Note: the PDK is modified. The flow below ran on ASAP7 with modified .lib files, in which the cells' delays, pin capacitances and power were randomly rescaled. The results are therefore not those of the original ASAP7. The other PDK files (.lef, .gds, wire RC) are unchanged.

### src/rtl/sm83_irq_pkg.sv
// Shared constants for the SM83 interrupt controller: register addresses,
// interrupt bit positions and the IF read-back mask.
package sm83_irq_pkg;

    localparam logic [15:0] IF_ADDR_DEF  = 16'hFF0F;
    localparam logic [15:0] IE_ADDR_DEF  = 16'hFFFF;

    localparam int NUM_IRQ = 5;
    localparam int VBLANK  = 0;
    localparam int STAT    = 1;
    localparam int TIMER   = 2;
    localparam int SERIAL  = 3;
    localparam int JOYPAD  = 4;

    // Unimplemented IF bits 7:5 always read back as ones.
    localparam logic [7:0] IF_READ_MASK = 8'hE0;

endpackage

### src/rtl/sm83_edge_det.sv
// Rising-edge detector: registers the input and flags a 0->1 transition
// combinationally in the cycle it is first seen.
module sm83_edge_det (
    input  logic CLK,
    input  logic RESET,
    input  logic in,
    output logic rise
);

    logic q;

    always_ff @(posedge CLK or posedge RESET) begin
        if (RESET) q <= 1'b0;
        else       q <= in;
    end

    assign rise = in & ~q;

endmodule

### src/rtl/sm83_irq_ctrl.sv
// SM83 interrupt controller: IF/IE registers on the core bus, source edge
// capture, acknowledge clearing and registered read-back.
module sm83_irq_ctrl
    import sm83_irq_pkg::*;
#(
    parameter logic [15:0] IF_ADDR = IF_ADDR_DEF,
    parameter logic [15:0] IE_ADDR = IE_ADDR_DEF
) (
    input  logic        CLK,
    input  logic        RESET,
    input  logic [15:0] A,
    input  logic [7:0]  D_IN,
    output logic [7:0]  D_OUT,
    output logic        D_OE,
    input  logic        RD,
    input  logic        WR,
    output logic        MMIO_REQ,
    input  logic [4:0]  IRQ_SRC,
    output logic [7:0]  CPU_IRQ_TRIG,
    input  logic [7:0]  CPU_IRQ_ACK
);

    logic [NUM_IRQ-1:0] if_q;
    logic [NUM_IRQ-1:0] if_next;
    logic [NUM_IRQ-1:0] src_rise;
    logic [7:0]         ie_q;
    logic               wr_rise;
    logic               wr_blk;
    logic               wr_en;
    logic               rd_en;
    logic               hit_if;
    logic               hit_ie;
    logic               unused_ack_hi;

    for (genvar i = 0; i < NUM_IRQ; i++) begin : g_src_edge
        sm83_edge_det u_src_edge (
            .CLK   (CLK),
            .RESET (RESET),
            .in    (IRQ_SRC[i]),
            .rise  (src_rise[i])
        );
    end

    sm83_edge_det u_wr_edge (
        .CLK   (CLK),
        .RESET (RESET),
        .in    (WR),
        .rise  (wr_rise)
    );

    assign hit_if        = (A == IF_ADDR);
    assign hit_ie        = (A == IE_ADDR);
    assign MMIO_REQ      = hit_if | hit_ie;
    // A WR already high when reset released must drop before it may write.
    assign wr_en         = wr_rise & ~wr_blk;
    assign rd_en         = RD & ~WR & MMIO_REQ;
    assign CPU_IRQ_TRIG  = {3'b000, if_q & ie_q[NUM_IRQ-1:0]};
    assign unused_ack_hi = ^CPU_IRQ_ACK[7:NUM_IRQ];

    // Per-bit priority: new edge, then CPU write, then acknowledge.
    always_comb begin
        if_next = if_q;
        for (int i = 0; i < NUM_IRQ; i++) begin
            if (src_rise[i])          if_next[i] = 1'b1;
            else if (wr_en && hit_if) if_next[i] = D_IN[i];
            else if (CPU_IRQ_ACK[i])  if_next[i] = 1'b0;
        end
    end

    always_ff @(posedge CLK or posedge RESET) begin
        if (RESET) begin
            if_q   <= '0;
            ie_q   <= 8'h00;
            wr_blk <= 1'b1;
            D_OUT  <= 8'h00;
            D_OE   <= 1'b0;
        end else begin
            if_q <= if_next;
            if (wr_en && hit_ie) ie_q <= D_IN;
            if (!WR)             wr_blk <= 1'b0;
            if (rd_en) D_OUT <= hit_if ? (IF_READ_MASK | {3'b000, if_q}) : ie_q;
            D_OE <= rd_en;
        end
    end

endmodule

### config.mk
export PLATFORM = asap7
export DESIGN_NAME = sm83_irq_ctrl
export DESIGN_NICKNAME = d
export VERILOG_FILES = /design/src/rtl/sm83_irq_pkg.sv /design/src/rtl/sm83_edge_det.sv /design/src/rtl/sm83_irq_ctrl.sv
export SDC_FILE = /design/constraint.sdc
export NUM_CORES = 1
export LEC_CHECK = 0
export BC_NLDM_LIB_FILES = /design/modified/asap7sc7p5t_AO_RVT_FF_nldm_211120.lib /design/modified/asap7sc7p5t_INVBUF_RVT_FF_nldm_220122.lib /design/modified/asap7sc7p5t_OA_RVT_FF_nldm_211120.lib /design/modified/asap7sc7p5t_SIMPLE_RVT_FF_nldm_211120.lib /design/modified/asap7sc7p5t_SEQ_RVT_FF_nldm_220123.lib
export BUFFER_PORTS_ARGS = -buffer_cell BUFx2_ASAP7_75t_R
export CAP_MARGIN = 20
export CORE_ASPECT_RATIO = 1.25
export CORE_MARGIN = 1.5
export CORE_UTILIZATION = 57
export CORNER = BC
export CTS_BUF_LIST = BUFx4_ASAP7_75t_R
export CTS_CLUSTER_SIZE = 25
export DETAILED_ROUTE_END_ITERATION = 16
export GPL_ROUTABILITY_DRIVEN = 0
export GPL_TIMING_DRIVEN = 0
export PLACE_DENSITY = 0.92
export SLEW_MARGIN = 5
export SYNTH_ARGS = -nofsm -noshare
export SYNTH_HDL_FRONTEND = slang
export SYNTH_HIERARCHICAL = 1
export SYNTH_MINIMUM_KEEP_SIZE = 0
export SYNTH_SLANG_ARGS = --single-unit
### constraint.sdc
# times in ps, capacitances in fF
create_clock -name CLK -period 210 [get_ports CLK]
set_input_delay 10.5 -clock CLK [delete_from_list [all_inputs] [get_ports CLK]]
set_output_delay 10.5 -clock CLK [all_outputs]
set_load 2 [all_outputs]
### asap7_excerpts/config.mk
# Some lines of asap7/config.mk
# The design's config.mk overrides what is set with ?=.
export DONT_USE_CELLS          = *x1p*_ASAP7* *xp*_ASAP7*
export DONT_USE_CELLS          += SDF* ICG*
export PLACE_DENSITY ?= 0.60
export MIN_ROUTING_LAYER       ?= M2
export MIN_CLK_ROUTING_LAYER   ?= M4
export MAX_ROUTING_LAYER       ?= M7
### asap7_excerpts/tech.lef
# Some lines of asap7/lef/asap7_tech_1x_201209.lef
LAYER M2
  TYPE ROUTING ;
  DIRECTION HORIZONTAL ;
  WIDTH 0.018 ;
  PITCH 0.045 0.036 ;
END M2
LAYER M3
  TYPE ROUTING ;
  DIRECTION VERTICAL ;
  PITCH 0.036 ;
  WIDTH 0.018 ;
END M3
LAYER M4
  TYPE ROUTING ;
  DIRECTION HORIZONTAL ;
  PITCH 0.048 ;
  WIDTH 0.024 ;
END M4
LAYER M5
  TYPE ROUTING ;
  DIRECTION VERTICAL ;
  PITCH 0.048 ;
  WIDTH 0.024 ;
END M5
LAYER M6
  TYPE ROUTING ;
  DIRECTION HORIZONTAL ;
  PITCH 0.064 ;
  WIDTH 0.032 ;
END M6
LAYER M7
  TYPE ROUTING ;
  DIRECTION VERTICAL ;
  PITCH 0.064 ;
  WIDTH 0.032 ;
  TYPE ROUTING ;
  DIRECTION VERTICAL ;
END M7
# Some lines of asap7/lef/asap7sc7p5t_28_R_1x_220121a.lef
SITE asap7sc7p5t
  CLASS CORE ;
  SIZE 0.054 BY 0.270 ;
END asap7sc7p5t
### asap7_excerpts/setRC.tcl
# Some lines of asap7/setRC.tcl
# kohm/um and fF/um, for estimates until the routed wires are extracted.
set_layer_rc -layer M2 -resistance 4.62311E-02 -capacitance 1.84542E-01
set_layer_rc -layer M3 -resistance 3.63251E-02 -capacitance 1.53955E-01
set_layer_rc -layer M4 -resistance 2.03083E-02 -capacitance 1.89434E-01
set_layer_rc -layer M5 -resistance 1.93005E-02 -capacitance 1.71593E-01
set_layer_rc -layer M6 -resistance 1.18619E-02 -capacitance 1.76146E-01
set_layer_rc -layer M7 -resistance 1.25311E-02 -capacitance 1.47030E-01
set_wire_rc -signal -resistance 3.23151E-02 -capacitance 1.73323E-01
set_wire_rc -clock -resistance 5.13971E-02 -capacitance 1.44549E-01
### asap7_excerpts/modified/cells.lib
/* Modified .lib (not the original ASAP7 values) */
/* Excerpt of the modified library that the flow read. Cells: for some kinds of gate, the type with
   the most total area after synthesis (run 1). It also covers part of the worst setup path after
   synthesis (run 1). Some of that path's arcs have their delay table, with only the index points
   near the path's slews and loads. The other tables are samples, cut to their first index points.
   Units and nominal conditions, the same in each file, are given once. Other cells, attributes and
   tables are omitted. */
/* /design/modified/asap7sc7p5t_AO_RVT_FF_nldm_211120.lib (modified) */
library (asap7sc7p5t_AO_RVT_FF_nldm_211120) {
  delay_model : table_lookup;
  capacitive_load_unit (1,ff);
  leakage_power_unit : "1pW";
  time_unit : "1ps";
  voltage_unit : "1V";
  nom_voltage : 0.77;
  lu_table_template (delay_template_7x7_x1) {
    variable_1 : input_net_transition;
    variable_2 : total_output_net_capacitance;
  }
  cell (AOI211x1_ASAP7_75t_R) {
    area : 0.17496;
    leakage_power () {
      value : 39.5259;
    }
    pin (Y) {
      direction : output;
      function : "(!A1 * !B * !C) + (!A2 * !B * !C)";
      max_capacitance : 46.08;
      timing () {
        related_pin : "A1";
        timing_sense : negative_unate;
        timing_type : combinational;
        cell_rise (delay_template_7x7_x1) {
          index_1 ("5, 10, 20");
          index_2 ("0.72, 1.44");
          values ( \
            "7.02745, 9.03893", \
            "7.7945, 9.81521", \
            "8.92644, 11.0949" \
          );
        }
      }
    }
    pin (A1) {
      direction : input;
      capacitance : 0.989032;
    }
    pin (A2) {
      direction : input;
      capacitance : 1.07676;
    }
    pin (B) {
      direction : input;
      capacitance : 1.05308;
    }
    pin (C) {
      direction : input;
      capacitance : 1.14445;
    }
  }
}
/* /design/modified/asap7sc7p5t_INVBUF_RVT_FF_nldm_220122.lib (modified) */
library (asap7sc7p5t_INVBUF_RVT_FF_nldm_211120) {
  lu_table_template (delay_template_7x7_x1) {
    variable_1 : input_net_transition;
    variable_2 : total_output_net_capacitance;
  }
  power_lut_template (power_template_7x7_x1) {
    variable_1 : input_transition_time;
    variable_2 : total_output_net_capacitance;
  }
  cell (BUFx2_ASAP7_75t_R) {
    area : 0.0729;
    leakage_power () {
      value : 66.9735;
    }
    pin (Y) {
      direction : output;
      function : "A";
      max_capacitance : 92.16;
    }
    pin (A) {
      direction : input;
      capacitance : 0.652057;
    }
  }
  cell (BUFx6f_ASAP7_75t_R) {
    area : 0.1458;
    pin (Y) {
      direction : output;
      function : "A";
      max_capacitance : 184.32;
      timing () {
        related_pin : "A";
        timing_sense : positive_unate;
        timing_type : combinational;
        cell_rise (delay_template_7x7_x1) {
          index_1 ("10, 20");
          index_2 ("5.76, 11.52, 23.04");
          values ( \
            "9.10054, 10.9351, 14.3327", \
            "10.7101, 12.5526, 15.9708" \
          );
        }
      }
    }
    pin (A) {
      direction : input;
      capacitance : 1.50647;
    }
  }
  cell (INVx1_ASAP7_75t_R) {
    area : 0.04374;
    leakage_power () {
      value : 25.1145;
    }
    pin (Y) {
      direction : output;
      function : "!A";
      max_capacitance : 46.08;
      timing () {
        related_pin : "A";
        timing_sense : negative_unate;
        timing_type : combinational;
        cell_rise (delay_template_7x7_x1) {
          index_1 ("5, 10, 20");
          index_2 ("0.72, 1.44");
          values ( \
            "4.06697, 5.61338", \
            "5.22433, 6.9302", \
            "6.86221, 9.12813" \
          );
        }
      }
      internal_power () {
        related_pin : "A";
        rise_power (power_template_7x7_x1) {
          index_1 ("5, 10");
          index_2 ("0.72, 1.44, 2.88");
          values ( \
            "0.117086, 0.120587, 0.123461", \
            "0.112733, 0.114841, 0.116974" \
          );
        }
      }
    }
    pin (A) {
      direction : input;
      capacitance : 0.806785;
    }
  }
}
/* /design/modified/asap7sc7p5t_OA_RVT_FF_nldm_211120.lib (modified) */
library (asap7sc7p5t_OA_RVT_FF_nldm_211120) {
  lu_table_template (delay_template_7x7_x1) {
    variable_1 : input_net_transition;
    variable_2 : total_output_net_capacitance;
  }
  cell (OA21x2_ASAP7_75t_R) {
    area : 0.10206;
    leakage_power () {
      value : 93.5305;
    }
    pin (Y) {
      direction : output;
      function : "(A1 * B) + (A2 * B)";
      max_capacitance : 92.16;
      timing () {
        related_pin : "A1";
        timing_sense : positive_unate;
        timing_type : combinational;
        cell_rise (delay_template_7x7_x1) {
          index_1 ("5, 10");
          index_2 ("1.44, 2.88, 5.76");
          values ( \
            "9.62586, 11.1833, 13.8511", \
            "10.5253, 12.0831, 14.7488" \
          );
        }
      }
    }
    pin (A1) {
      direction : input;
      capacitance : 0.556521;
    }
    pin (A2) {
      direction : input;
      capacitance : 0.583641;
    }
    pin (B) {
      direction : input;
      capacitance : 0.572689;
    }
  }
}
/* /design/modified/asap7sc7p5t_SIMPLE_RVT_FF_nldm_211120.lib (modified) */
library (asap7sc7p5t_SIMPLE_RVT_FF_nldm_250407) {
  lu_table_template (delay_template_7x7) {
    variable_1 : input_net_transition;
    variable_2 : total_output_net_capacitance;
  }
  power_lut_template (power_template_7x7) {
    variable_1 : input_transition_time;
    variable_2 : total_output_net_capacitance;
  }
  cell (AND2x2_ASAP7_75t_R) {
    area : 0.08748;
    pin (Y) {
      direction : output;
      function : "(A * B)";
      max_capacitance : 92.16;
      timing () {
        related_pin : "B";
        timing_sense : positive_unate;
        timing_type : combinational;
        cell_rise (delay_template_7x7) {
          index_1 ("5, 10");
          index_2 ("1.44, 2.88");
          values ( \
            "13.6794, 16.0402", \
            "15.047, 17.3974" \
          );
        }
      }
    }
    pin (A) {
      direction : input;
      capacitance : 0.497664;
    }
    pin (B) {
      direction : input;
      capacitance : 0.50777;
    }
  }
  cell (AND2x4_ASAP7_75t_R) {
    area : 0.1458;
    cell_leakage_power : 78.5967;
    leakage_power () {
      value : 78.5967;
    }
    pin (Y) {
      direction : output;
      function : "(A * B)";
      max_capacitance : 184.32;
      timing () {
        related_pin : "A";
        timing_sense : positive_unate;
        timing_type : combinational;
        cell_rise (delay_template_7x7) {
          index_1 ("10, 20, 40");
          index_2 ("2.88, 5.76, 11.52");
          values ( \
            "14.2258, 16.5748, 20.6306", \
            "15.8253, 18.1882, 22.2731", \
            "18.1073, 20.5162, 24.6636" \
          );
        }
      }
    }
    pin (A) {
      direction : input;
      capacitance : 0.992895;
    }
    pin (B) {
      direction : input;
      capacitance : 0.956824;
    }
  }
  cell (AND3x1_ASAP7_75t_R) {
    area : 0.08748;
    pin (Y) {
      direction : output;
      function : "(A * B * C)";
      max_capacitance : 46.08;
      timing () {
        related_pin : "C";
        timing_sense : positive_unate;
        timing_type : combinational;
        cell_rise (delay_template_7x7) {
          index_1 ("5, 10");
          index_2 ("0.72, 1.44");
          values ( \
            "16.1063, 18.555", \
            "16.7358, 19.18" \
          );
        }
      }
    }
    pin (A) {
      direction : input;
      capacitance : 0.574923;
    }
    pin (B) {
      direction : input;
      capacitance : 0.538953;
    }
    pin (C) {
      direction : input;
      capacitance : 0.567967;
    }
  }
  cell (AND4x2_ASAP7_75t_R) {
    area : 0.11664;
    pin (Y) {
      direction : output;
      function : "(A * B * C * D)";
      max_capacitance : 92.16;
      timing () {
        related_pin : "D";
        timing_sense : positive_unate;
        timing_type : combinational;
        cell_rise (delay_template_7x7) {
          index_1 ("5, 10, 20");
          index_2 ("1.44, 2.88");
          values ( \
            "24.7136, 27.7901", \
            "25.3005, 28.377", \
            "26.2851, 29.3581" \
          );
        }
      }
    }
    pin (A) {
      direction : input;
      capacitance : 0.578026;
    }
    pin (B) {
      direction : input;
      capacitance : 0.540005;
    }
    pin (C) {
      direction : input;
      capacitance : 0.538003;
    }
    pin (D) {
      direction : input;
      capacitance : 0.553606;
    }
  }
  cell (NAND3x1_ASAP7_75t_R) {
    area : 0.16038;
    cell_leakage_power : 60.0397;
    leakage_power () {
      value : 60.0397;
    }
    pin (Y) {
      direction : output;
      function : "(!A) + (!B) + (!C)";
      max_capacitance : 46.08;
      timing () {
        related_pin : "A";
        timing_sense : negative_unate;
        timing_type : combinational;
        cell_rise (delay_template_7x7) {
          index_1 ("5, 10");
          index_2 ("0.72, 1.44, 2.88");
          values ( \
            "6.13146, 7.9866, 11.4951", \
            "7.50693, 9.3175, 12.8288" \
          );
        }
      }
    }
    pin (A) {
      direction : input;
      capacitance : 1.54854;
    }
    pin (B) {
      direction : input;
      capacitance : 1.50634;
    }
    pin (C) {
      direction : input;
      capacitance : 1.45342;
    }
  }
  cell (NOR2x1_ASAP7_75t_R) {
    area : 0.08748;
    cell_leakage_power : 35.7809;
    leakage_power () {
      value : 35.7809;
    }
    pin (Y) {
      direction : output;
      function : "(!A * !B)";
      max_capacitance : 46.08;
      timing () {
        related_pin : "A";
        timing_sense : negative_unate;
        timing_type : combinational;
        cell_rise (delay_template_7x7) {
          index_1 ("5, 10");
          index_2 ("0.72, 1.44");
          values ( \
            "3.50086, 4.47556", \
            "4.12969, 5.1355" \
          );
        }
      }
      internal_power () {
        related_pin : "B";
        rise_power (power_template_7x7) {
          index_1 ("5, 10");
          index_2 ("0.72, 1.44, 2.88");
          values ( \
            "0.594433, 0.60817, 0.619219", \
            "0.579159, 0.590551, 0.605565" \
          );
        }
      }
    }
    pin (A) {
      direction : input;
      capacitance : 1.00228;
    }
    pin (B) {
      direction : input;
      capacitance : 1.01585;
    }
  }
  cell (OR3x2_ASAP7_75t_R) {
    area : 0.10206;
    cell_leakage_power : 76.4914;
    leakage_power () {
      value : 76.4914;
    }
    pin (Y) {
      direction : output;
      function : "(A) + (B) + (C)";
      max_capacitance : 92.16;
      timing () {
        related_pin : "C";
        timing_sense : positive_unate;
        timing_type : combinational;
        cell_rise (delay_template_7x7) {
          index_1 ("5, 10");
          index_2 ("1.44, 2.88");
          values ( \
            "11.4823, 13.5659", \
            "12.9323, 15.0057" \
          );
        }
      }
    }
    pin (A) {
      direction : input;
      capacitance : 0.661117;
    }
    pin (B) {
      direction : input;
      capacitance : 0.619265;
    }
    pin (C) {
      direction : input;
      capacitance : 0.649842;
    }
  }
  cell (TIEHIx1_ASAP7_75t_R) {
    area : 0.04374;
    cell_leakage_power : 0.588095;
    leakage_power () {
      value : 0.588095;
    }
    pin (H) {
      direction : output;
      function : "1";
    }
  }
}
/* /design/modified/asap7sc7p5t_SEQ_RVT_FF_nldm_220123.lib (modified) */
library (asap7sc7p5t_SEQ_RVT_FF_nldm_220123) {
  lu_table_template (delay_template_7x7) {
    variable_1 : input_net_transition;
    variable_2 : total_output_net_capacitance;
  }
  power_lut_template (passive_power_template_7x1) {
    variable_1 : input_transition_time;
  }
  cell (DFFASRHQNx1_ASAP7_75t_R) {
    area : 0.37908;
    leakage_power () {
      value : 104.869;
    }
    pin (QN) {
      direction : output;
      function : "IQN";
      max_capacitance : 46.08;
      timing () {
        related_pin : "CLK";
        timing_sense : non_unate;
        timing_type : rising_edge;
        cell_rise (delay_template_7x7) {
          index_1 ("5, 10");
          index_2 ("0.72, 1.44");
          values ( \
            "26.5996, 29.1426", \
            "27.6905, 30.2407" \
          );
        }
      }
    }
    pin (CLK) {
      direction : input;
      capacitance : 0.558499;
      internal_power () {
        when : "(!D * !RESETN * !SETN * !QN)";
        rise_power (passive_power_template_7x1) {
          index_1 ("5, 10, 20");
          values ( \
            "0.3345, 0.32966, 0.324972" \
          );
        }
      }
    }
    pin (D) {
      direction : input;
      capacitance : 0.692006;
    }
    pin (RESETN) {
      direction : input;
      capacitance : 0.891229;
    }
    pin (SETN) {
      direction : input;
      capacitance : 1.29255;
    }
    ff (IQN,IQNN) {
      clear : "!SETN";
      clocked_on : "CLK";
      next_state : "!D";
      preset : "!RESETN";
    }
  }
}
(results with the modified .lib)
-- The excerpt's cells in the synthesized netlist (run 1)
- cells by type (library cell ; count ; area (µm²)):
    DFFASRHQNx1 ; 29 ; 10.993
    INVx1 ; 26 ; 1.137
    NOR2x1 ; 13 ; 1.137
    AND2x4 ; 6 ; 0.875
    AOI211x1 ; 5 ; 0.875
    OA21x2 ; 8 ; 0.816
    AND2x2 ; 9 ; 0.787
    AND3x1 ; 6 ; 0.525
    OR3x2 ; 5 ; 0.510
    BUFx2 ; 6 ; 0.437
    TIEHIx1 ; 7 ; 0.306
    NAND3x1 ; 1 ; 0.160
    BUFx6f ; 1 ; 0.146
    AND4x2 ; 1 ; 0.117
    other types (10) ; 33 ; 3.543
    all cells ; 156 ; 22.366

-- Slew, load and delay along the worst setup path after synthesis (run 1)
Ideal clock, no wire load.
- kind: register -> register
- clock arrival at the launching flip-flop: 0.0 ps
- arcs (library cell ; timing arc ; edge in and out ; slew at the input (ps) ; load (fF) ; arc delay (ps) ; output arrival (ps)):
    DFFASRHQNx1 ; CLK -> QN ; rise -> rise ; 0.0 ; 0.99 ; 26.5 ; 26.5
    AND2x4 ; A -> Y ; rise -> rise ; 11.0 ; 0.51 ; 12.5 ; 38.9
    AND2x2 ; B -> Y ; rise -> rise ; 4.5 ; 1.05 ; 12.9 ; 51.8
    AND4x2 ; D -> Y ; rise -> rise ; 6.9 ; 2.07 ; 26.3 ; 78.1
    BUFx6f ; A -> Y ; rise -> rise ; 13.1 ; 8.75 ; 10.6 ; 88.7
    AND3x1 ; C -> Y ; rise -> rise ; 7.7 ; 0.64 ; 16.2 ; 104.9
    OR3x2 ; C -> Y ; rise -> rise ; 8.1 ; 0.69 ; 11.3 ; 116.2
- arrival time: 116.2 ps
- required time: 199.6 ps
- path slack: 83.4 ps

(results with the modified .lib)
==> results of run 1 <==
## final timing paths
check                       startpoint                          to  cells past startpoint
max                        u_wr_edge/q                     if_q[1]                      6
min                            D_IN[0]                     ie_q[0]                      3
max reg2reg                u_wr_edge/q                     if_q[1]                      6
min reg2reg                     wr_blk                      wr_blk                      1
max in group asynchronous        RESET                      wr_blk                      3
min in group asynchronous        RESET  g_src_edge[2].u_src_edge/q                      4
## cell usage after synthesis, types with 3 or more instances
cell,instances,area [sq um]
OA211x2,5,0.583
AND5x1,3,0.350
OR3x2,5,0.510
TIEHIx1,7,0.306
AND2x4,6,0.875
AND4x1,4,0.408
NOR2x1,13,1.14
DFFASRHQNx1,29,11.0
AND3x1,6,0.525
AND2x2,9,0.787
AOI21x1,3,0.350
AO21x1,9,0.787
INVx1,26,1.14
AO22x1,5,0.656
AOI211x1,5,0.875
OA21x2,8,0.816
BUFx2,6,0.437
## sequential cells by signal, indices dropped and copies added (netlist names)
name / count
D_OUT: 8
ie_q: 8
g_src_edge.u_src_edge/q: 5
if_q: 5
D_OE: 1
u_wr_edge/q: 1
wr_blk: 1
## metrics by stage
| step | area [sq um] | setup WS [ps] | total power, mW | hold WS, ps |
|---|---|---|---|---|
| after detailed placement | 28.7 | 79.0 | 0.199 | 11.0 |
| after CTS | 31.7 | 77.2 | 0.353 | 0.140 |
| after floorplan | 23.4 | 83.4 | 0.178 | 0.830 |
| final | 31.9 | 73.4 | 0.359 | 0.448 |
| after global placement | 28.7 | 80.8 | 0.198 | 10.9 |
| after global routing | 31.9 | 71.3 | 0.368 | -0.0459 |
## final cells by class
class                      instances  area (sq um)
inverter                          26          1.14
tap                               50          1.46
buffer                             7         0.583
multi-input combinational         86          9.30
timing repair buffer              87          6.34
tie                               32          1.40
fill                             135          5.61
clock inverter                     3         0.204
clock buffer                       5         0.510
sequential                        29          11.0
## worst max-delay path, delay by kind of cell, from the launching register on
| family | cells | cell delay, ps |
|---|---|---|
| flip-flops | 1 | 29 |
| AND/OR/NAND/NOR | 5 | 84 |
| buffers and inverters | 1 | 10 |
## power by group
group,switching [mW],internal (mW)
clock network,0.0878,0.0583
logic,0.0320,0.0307
registers,0.00576,0.145
total,0.126,0.234
## kinds of logic after synthesis
logic type      Yosys count  synth area share
other cells               8            0.0156
simple gates             51             0.234
compound gates           35             0.182
flops                    29             0.492
buf+inv                  33            0.0769
## metal layers
layer  track usage  vias up  share of wire
M1               -      713              -
M2           0.132      990           0.28
M3           0.175      177           0.54
M4          0.0399       34           0.12
M5          0.0371        0          0.057
M6               0        0              0
M7               0        -              0
## repair_timing
| item | in CTS | in global routing |
|---|---|---|
| endpoints found under the setup margin | 0 | 0 |
| gates resized for setup | 0 | 0 |
| hold buffers | 32 | 3 |
| endpoints found under the hold margin | 21 | 3 |
==> results by group, run 1 <==
Detailed routing
  – Routed via count: ~1.9k
  – DRT iter0 DRCs: 85
  – DRT M2 WL: roughly 160 um
  – First drt pass iteration count: 4
  – DRC violations left: 0
  – Drt wl/cell: about 1.8 um
  – Routed WL: 593 um
  – M3 Wirelength: approximately 320 um
  – Post-route ant nets: 0
  – Wire length on M4: around 70 um
  – Vias per inst: between 5 and 6

Clocking
  – H-Tree Depth: 2
  – CTS Root Cell: BUFx4
  – CTS tree: done
  – Clock Pin Slew Worst Setup and Hold Paths: 10 ps
  – CTS buffer count: 5
  – Post-CTS Setup Bufs: 0
  – Worst-Skew Late Latency: between 20 and 30 ps
  – Clock Sinks: 29
  – Clock Tree Buf Depth: 2

Layout
  – ANT cells: 0
  – Syn-to-layout area delta: 42.8%
  – Most frequent cells in the layout: BUFx2, DFFASRHQNx1, TIEHIx1
  – Finished Core Util: 0.850
  – Layout net count: approximately 320
  – Layout cell share with drive strength beyond 1: 0.495
  – Commonest non-fill, non-tap cell in the layout: BUFx2
  – Non-filler cells, final: 325

STA
  – Fin crit share: 0.651
  – Final min period: between 100 and 150 ps
  – Hold Fails Final Rpt: 0
  – Final number of max-transition violations: 0
  – Max Fclk: roughly 7300 MHz
  – Unrepaired setup endpoints after global routing: false
  – Endpoints failing setup: 0
  – Slew @ Worst Pin: 129 ps
  – Post-Route Setup TNS: 0 ps
  – Max_slew headroom: 0.598
  – Clk_skew: just under 2 ps

Worst setup path
  – WP data required: 226 ps
  – CP endpoint kind: flop
  – Critical Path Slowest Stage Cell: DFFASRHQNx1
  – CP Cell Sequence: AND2x4 > AND2x2 > AND4x2 > BUFx6f > AND3x1 > OR3x2
  – R2r setup slk: between 70 and 80 ps
  – Worst-path fanout max: 10
  – Worst EP arrival: around 150 ps
  – CP Launch Type: flop
  – Critical Setup Path Class: reg2reg
  – CP max stage delay: 29 ps

Yosys
  – Post-synthesis sequential area ratio: 0.492
  – Flops & latches, synth: 29
  – Top_reg_cell synth: DFFASRHQNx1
  – Synth async-reset ratio: 1.00
  – Syn avg cell area: 0.143 sq um
  – Netlist cell types: 24
  – Synth Instances: roughly 160
  – Post-synthesis cell area: between 20 and 25 sq um
  – Synth Warn #: 38

Global routing
  – Tot GR Track Use: 0.0792
  – Vias in the first global route: approximately 1.9k
  – Largest net degree at the start of global routing: 24
  – Global-route wire length before repair: around 870 um
  – GR Overflow Total: 0

Outcome
  – Status: finished, final reports clean

Floorplanning
  – Die area: ~86 sq um
  – Chip width: 8.60 um
  – Std cell rows: 25
  – Core area: ~38 sq um
  – I/O pins: 59
  – Initial core utilization: 0.596
  – Die height: 10.0 um

Power
  – PD cells: about 11000 mW/mm^2
  – Peak VDD IR: between 6 and 7 mV
  – Leakage power: approximately 11 nW

Placement
  – IO Port Bufs: 52
  – Post-DP HPWL: between 300 and 400 um
  – Placed cells: approximately 280

Hold path
  – Class of the worst hold path: in2reg

Run
  – Max-capacitance violation count: 0
Note: power is estimated with default switching activity, not from simulation.
==> run 2: changes to the inputs <==
--- a/config.mk
+++ b/config.mk
@@ -10,14 +10,14 @@
 export CAP_MARGIN = 20
 export CORE_ASPECT_RATIO = 1.25
 export CORE_MARGIN = 1.5
-export CORE_UTILIZATION = 57
+export CORE_UTILIZATION = 53
 export CORNER = BC
 export CTS_BUF_LIST = BUFx4_ASAP7_75t_R
 export CTS_CLUSTER_SIZE = 25
 export DETAILED_ROUTE_END_ITERATION = 16
 export GPL_ROUTABILITY_DRIVEN = 0
 export GPL_TIMING_DRIVEN = 0
-export PLACE_DENSITY = 0.92
+export PLACE_DENSITY = 0.86
 export SLEW_MARGIN = 5
 export SYNTH_ARGS = -nofsm -noshare
 export SYNTH_HDL_FRONTEND = slang
==> constraint.sdc (replaced) <==
# times in ps, capacitances in fF
create_clock -name CLK -period 140 [get_ports CLK]
set_input_delay 7 -clock CLK [delete_from_list [all_inputs] [get_ports CLK]]
set_output_delay 7 -clock CLK [all_outputs]
set_load 2 [all_outputs]
(results with the modified .lib)
==> run 2 against run 1 <==
  * Clock skew decreased by 0.59 ps
  * Utilization decreased by 5.6 points
  * Register-to-register slack got worse by 67 ps
  * Power increased by 50%
  * Highest routed layer unchanged
  * Design area up 0.91%
  * Die area increased by 5.1%
  * Wire length is 14% lower
  * First-iteration DRC count is 71% lower
  * Worst setup slack lost 67 ps
  * Count of clock-buffer cells in the layout grew 1
==> results by group, run 2 (synthesized netlist as in run 1, its figures left out) <==
Detailed routing
  – DRT iter0 DRCs: 25 (-71%)
  – Vias per inst: 5.57 (-5.4%)
  – DR top layer: M5
  – Drt wl/cell: 1.55 um (-15%)
  – First drt pass iteration count: 2 (-2)
  – DRT M2 WL: 152 um (-7.3%)
  – DRC violations left: 0 (unchanged)
  – M3 Wirelength: 271 um (-15%)
  – Routed via count: 1838 (-4.0%)
  – Wire length on M4: 37 um (-49%)
  – Post-route ant nets: 0 (unchanged)
  – Routed WL: 510 um (-14%)

STA
  – Fin crit share: 0.952 (+0.302)
  – Hold Fails Final Rpt: 0 (unchanged)
  – Slew @ Worst Pin: 130 ps (+1.44 ps)
  – Max_slew headroom: 0.593 (-0.00450)
  – Max Fclk: 7500 MHz (+2.5%)
  – Final min period: 133 ps (-3.27 ps)
  – Unrepaired setup endpoints after global routing: false
  – Final number of max-transition violations: 0 (unchanged)
  – Post-route setup slack: 6.66 ps (-66.7 ps)
  – Clk_skew: 1.39 ps (-0.589 ps)
  – Endpoints failing setup: 0 (unchanged)
  – Post-Route Setup TNS: 0 ps (unchanged)

Floorplanning
  – Std cell rows: 26 (+4.0%)
  – Initial core utilization: 0.551 (-0.0443)
  – Die area: 90.4 sq um (+5.1%)
  – Die height: 10.3 um (+2.6%)
  – Chip width: 8.81 um (+2.4%)
  – Core area: 40.6 sq um (+8.0%)
  – I/O pins: 59 (unchanged)

Clocking
  – CTS Root Cell: BUFx4
  – CTS buffer count: 5 (unchanged)
  – Clock Sinks: 29 (unchanged)
  – # resized after CTS: 0 (unchanged)
  – Worst-Skew Late Latency: 25 ps (about the same)
  – Clock Pin Slew Worst Setup and Hold Paths: 10 ps (about the same)
  – CTS tree: done
  – H-Tree Depth: 2 (unchanged)
  – Clock Tree Buf Depth: 2 (unchanged)

Worst setup path
  – Critical Path Slowest Stage Cell: DFFASRHQNx1
  – CP endpoint kind: flop
  – CP Cell Sequence: AND2x4 > AND2x2 > AND4x2 > BUFx6f > AND3x1 > OR3x2
  – Critical Setup Path Class: reg2reg
  – Cell family with most CP delay: simple AND/OR/NAND/NOR gates
  – WP data required: 156 ps (-71 ps)
  – CP Launch Type: flop
  – Worst EP arrival: 149 ps (-4 ps)
  – Worst-path fanout max: 10 (unchanged)
  – CP max stage delay: 29 ps (about the same)
  – Crit path buffers/inverters: 1 (unchanged)

Power
  – Leakage power: 11.1 nW (+0.99%)
  – Net Sw Frac: 0.323 (-0.0261)
  – Internal power: 0.364 mW (+56%)
  – PD cells: 16700 mW/mm^2 (+48%)
  – Sequential share of power: 0.418 (about the same)
  – Clock share of power: 0.408 (about the same)
  – NetSw: 0.174 mW (+39%)
  – Peak VDD IR: 9.30 mV (+53%)
  – Proportion of power drawn by combinational gates: 0.174 (about the same)

Placement
  – Placed cells: 284 (+0.71%)
  – IO Port Bufs: 52 (unchanged)
  – Dpl ws: 9.43 ps (-69.6 ps)
  – Placed inst area: 28.7 sq um (+0.20%)
  – Post-DP HPWL: 383 um (+2.4%)

Layout
  – Commonest non-fill, non-tap cell in the layout: BUFx2
  – Syn-to-layout area delta: 44.1%
  – Largest registers: D_OUT: 8 flops, ie_q: 8 flops
  – Layout cell share with drive strength beyond 1: 0.500 (+0.00545)
  – Finished Core Util: 0.794 (-0.0561)
  – Layout net count: 318 (+0.95%)
  – Design Area, Final: 32.2 sq um (+0.91%)
  – Non-filler cells, final: 330 (+1.5%)
  – Most frequent cells in the layout: BUFx2, DFFASRHQNx1, TIEHIx1
  – ANT cells: 0 (unchanged)

Global routing
  – Tot GR Track Use: 0.0715 (-0.00766)
  – GR Overflow Total: 0 (unchanged)
  – Global-route wire length before repair: 833 um (-4.6%)
  – Largest net degree at the start of global routing: 24 (unchanged)
  – Vias in the first global route: 1877 (+0.053%)

Run
  – Max-capacitance violation count: 0 (unchanged)

Hold path
  – Class of the worst hold path: in2reg

Outcome
  – Status: finished, final reports clean
-- run 2: cell types whose count changed in the layout (fill, tap and decap cells not counted) --
cell and change:
BUFx2 +3, BUFx4 +1, INVx4 -1
-- run 2: final timing paths --
kind                              from                    endpoint  slack (ps)  depth (start not counted)
min                         IRQ_SRC[4]  g_src_edge[4].u_src_edge/q           2                          4
max in group asynchronous        RESET                      wr_blk          67                          4
max reg2reg                u_wr_edge/q                     if_q[4]           7                          6
min in group asynchronous        RESET  g_src_edge[2].u_src_edge/q           6                          5
min reg2reg                     wr_blk                      wr_blk          25                          1
max                        u_wr_edge/q                     if_q[4]           7                          6
-- run 2: power groups by stage --
| stage | combinational, mW | sequential, mW | clock, mW |
|---|---|---|---|
| 2_1_floorplan | 0.0387 | 0.228 | 0 |
| 3_3_place_gp | 0.0682 | 0.229 | 0 |
| 3_5_place_dp | 0.0692 | 0.229 | 0 |
| 4_1_cts | 0.0916 | 0.225 | 0.222 |
| 5_1_grt | 0.0978 | 0.226 | 0.230 |
| 6_report | 0.0936 | 0.225 | 0.220 |
-- run 2: area by class of cell --
cell class / instances / area, sq um
Tie cell: 32 / 1.40
Clock buffer: 6 / 0.612
Clock inverter: 2 / 0.117
Timing Repair Buffer: 90 / 6.56
Sequential cell: 29 / 11.0
Inverter: 26 / 1.14
Fill cell: 181 / 8.34
Tap cell: 52 / 1.52
Multi-Input combinational cell: 86 / 9.30
Buffer: 7 / 0.583
-- run 2: worst min-delay path, cell delays in order --
cell and delay (ps):
BUFx2 7, BUFx2 7, BUFx2 8, BUFx2 8
-- run 2: what timing repair did --
item / CTS / global route
hold endpoints to repair: 21 / 0
setup endpoints to repair: 0 / 0
setup buffers: 0 / 0
hold buffers: 38 / 0
-- run 2: per-layer routing --
metal	global-route usage	up-vias
M1	-	719
M2	0.119	960
M3	0.155	112
M4	0.0253	47
M5	0.0475	0
M6	0	0
M7	0	-
-- run 2: through the flow --
stage	hold WS (ps)	power (mW)
2_1_floorplan	-2.67	0.267
3_3_place_gp	7.48	0.297
3_5_place_dp	7.55	0.299
4_1_cts	2.07	0.539
5_1_grt	2.10	0.553
6_report	2.18	0.539
==> run 3: changes to the inputs <==
--- a/config.mk
+++ b/config.mk
@@ -10,14 +10,14 @@
 export CAP_MARGIN = 20
 export CORE_ASPECT_RATIO = 1.25
 export CORE_MARGIN = 1.5
-export CORE_UTILIZATION = 53
+export CORE_UTILIZATION = 29
 export CORNER = BC
 export CTS_BUF_LIST = BUFx4_ASAP7_75t_R
 export CTS_CLUSTER_SIZE = 25
 export DETAILED_ROUTE_END_ITERATION = 16
 export GPL_ROUTABILITY_DRIVEN = 0
 export GPL_TIMING_DRIVEN = 0
-export PLACE_DENSITY = 0.86
+export PLACE_DENSITY = 0.55
 export SLEW_MARGIN = 5
 export SYNTH_ARGS = -nofsm -noshare
 export SYNTH_HDL_FRONTEND = slang
(results with the modified .lib)
==> run 3 against run 2 <==
  * Combinational power down 2%
  * Maximum frequency about the same
  * Design area up 1.4%
  * Power down 2.4%
  * Non-clock buffer count unchanged
  * Cell count up 5.2%
  * Die area up 54%
  * Largest power group unchanged
==> results by group, run 3 (synthesized netlist as in run 1, its figures left out) <==
Outcome
  – Status: finished, final reports clean

Power
  – Leakage power: 11.1 nW (-0.34%)
  – PD cells: 16100 mW/mm^2 (-3.7%)
  – Peak VDD IR: 4.98 mV (-46%)

Global routing
  – Grt M4 use: 0.0206 (-0.00471)
  – M2 Usage GRT: 0.0823 (-0.0371)
  – Vias in the first global route: 1841 (-1.9%)
  – M3 Usage GRT: 0.0935 (-0.0617)
  – Tot GR Track Use: 0.0454 (-0.0261)
  – GR Overflow Total: 0 (unchanged)
  – Largest net degree at the start of global routing: 24 (unchanged)
  – Busiest grt layer: M3
  – Global-route wire length before repair: 818 um (-1.8%)

Layout
  – ANT cells: 0 (unchanged)
  – Fillers: 439 (+140%)
  – Layout cell share with drive strength beyond 1: 0.498 (-0.00181)
  – Most frequent cells in the layout: BUFx2, DFFASRHQNx1, TIEHIx1
  – Layout net count: 318 (unchanged)
  – Finished Core Util: 0.442 (-0.353)
  – Commonest non-fill, non-tap cell in the layout: BUFx2
  – Largest registers: D_OUT: 8 flops, ie_q: 8 flops
  – Syn-to-layout area delta: 46.1%

Floorplanning
  – Core area: 74.0 sq um (+82%)
  – Die height: 12.8 um (+25%)
  – Chip width: 10.9 um (+23%)
  – I/O pins: 59 (unchanged)
  – Die area: 139 sq um (+54%)
  – Std cell rows: 35 (+35%)
  – Initial core utilization: 0.302 (-0.249)

Detailed routing
  – Post-route ant nets: 0 (unchanged)
  – Vias per inst: 4.96 (-11%)
  – Drt wl/cell: 1.42 um (-8.1%)
  – Routed via count: 1722 (-6.3%)
  – DRC violations left: 0 (unchanged)
  – First drt pass iteration count: 2 (unchanged)
  – DRT iter0 DRCs: 30 (+20%)
  – Routed WL: 493 um (-3.3%)

Run
  – Max-capacitance violation count: 0 (unchanged)

STA
  – Clk_skew: 1.32 ps (-0.0659 ps)
  – Unrepaired setup endpoints after global routing: false
  – Final number of max-transition violations: 0 (unchanged)
  – Endpoints failing setup: 0 (unchanged)
  – Fin crit share: 0.953 (about the same)
  – Slew @ Worst Pin: 126 ps (-3.74 ps)
  – Post-Route Setup TNS: 0 ps (unchanged)
  – Hold Fails Final Rpt: 0 (unchanged)
  – Max_slew headroom: 0.605 (+0.0117)
  – Final min period: 133 ps (+0.0227 ps)
  – Max Fclk: 7500 MHz (about the same)

Clocking
  – CTS tree: done
  – Clock Tree Buf Depth: 2 (unchanged)
  – Clock Sinks: 29 (unchanged)
  – Post-CTS Setup Bufs: 0 (unchanged)
  – CTS Root Cell: BUFx4
  – Worst-Skew Late Latency: 25 ps (about the same)
  – H-Tree Depth: 2 (unchanged)
  – Clock Pin Slew Worst Setup and Hold Paths: 9 ps (about the same)
  – CTS buffer count: 5 (unchanged)

Worst setup path
  – Worst EP arrival: 148 ps (about the same)
  – Critical Setup Path Class: reg2reg
  – Critical Path Slowest Stage Cell: DFFASRHQNx1
  – Worst-path fanout max: 10 (unchanged)
  – FF-to-FF Start: u_wr_edge/q
  – WP data required: 155 ps (about the same)
  – CP Cell Sequence: AND2x4 > AND2x2 > AND4x2 > BUFx6f > AND3x1 > OR3x2
  – Crit path from: u_wr_edge/q
  – CP max stage delay: 29 ps (about the same)
  – CP endpoint kind: flop
  – CP Launch Type: flop

Placement
  – Post-DP HPWL: 388 um (+1.3%)
  – IO Port Bufs: 52 (unchanged)

Hold path
  – HP Start: IRQ_SRC[2]
  – Class of the worst hold path: in2reg
-- run 3: worst paths after layout --
kind	end	slack, ps	cells past startpoint
max	if_q[1]	7	6
min	g_src_edge[2].u_src_edge/q	3	4
max reg2reg	if_q[1]	7	6
min reg2reg	wr_blk	24	1
max in group asynchronous	wr_blk	69	4
min in group asynchronous	u_wr_edge/q	7	5
-- run 3: through the flow --
| step | setup slack (ps) | instance area [sq um] | hold slack, ps | instances | total power, mW |
|---|---|---|---|---|---|
| after global routing | 3.42 | 32.7 | 2.18 | 347 | 0.545 |
| after floorplan | 13.4 | 23.4 | -2.67 | 180 | 0.267 |
| final | 6.63 | 32.7 | 2.65 | 347 | 0.526 |
| after global placement | 10.2 | 29.2 | 7.48 | 302 | 0.298 |
| after CTS | 7.17 | 32.7 | 2.01 | 347 | 0.530 |
| after detailed placement | 8.87 | 29.2 | 7.49 | 302 | 0.299 |
-- run 3: worst max-delay path: cells and delay by family, from the launching register on --
kind	cells	cell delay, ps
buffers and inverters	1	10
DFF	1	29
and+or+nand+nor	5	81
-- run 3: area by class of cell --
cell class | count | area, sq um | area share
buffer | 7 | 0.583 | 0.0178
clock buffer | 6 | 0.612 | 0.0187
clock inverter | 1 | 0.0437 | 0.00134
inverter | 26 | 1.14 | 0.0348
multi-input combinational | 86 | 9.30 | 0.285
sequential | 29 | 11.0 | 0.336
tap | 70 | 2.04 | 0.0625
tie | 32 | 1.40 | 0.0428
timing repair buffer | 90 | 6.56 | 0.201
-- run 3: repair_timing --
action | CTS | global route
hold buffers | 38 | 0
endpoints found under the hold margin | 21 | 0
gates resized for setup | 0 | 0
-- run 3: power by group --
group | switching (mW) | total [mW] | internal [mW]
sequential | 0.00814 | 0.226 | 0.218
clock | 0.111 | 0.208 | 0.0970
combinational | 0.0447 | 0.0920 | 0.0473
total | 0.164 | 0.526 | 0.362
-- run 3: per-layer routing --
layer / routed length (um) / vias up
M1: - / 718
M2: 179 / 891
M3: 234 / 73
M4: 33 / 40
M5: 46 / 0
M6: 0 / 0
M7: 0 / -
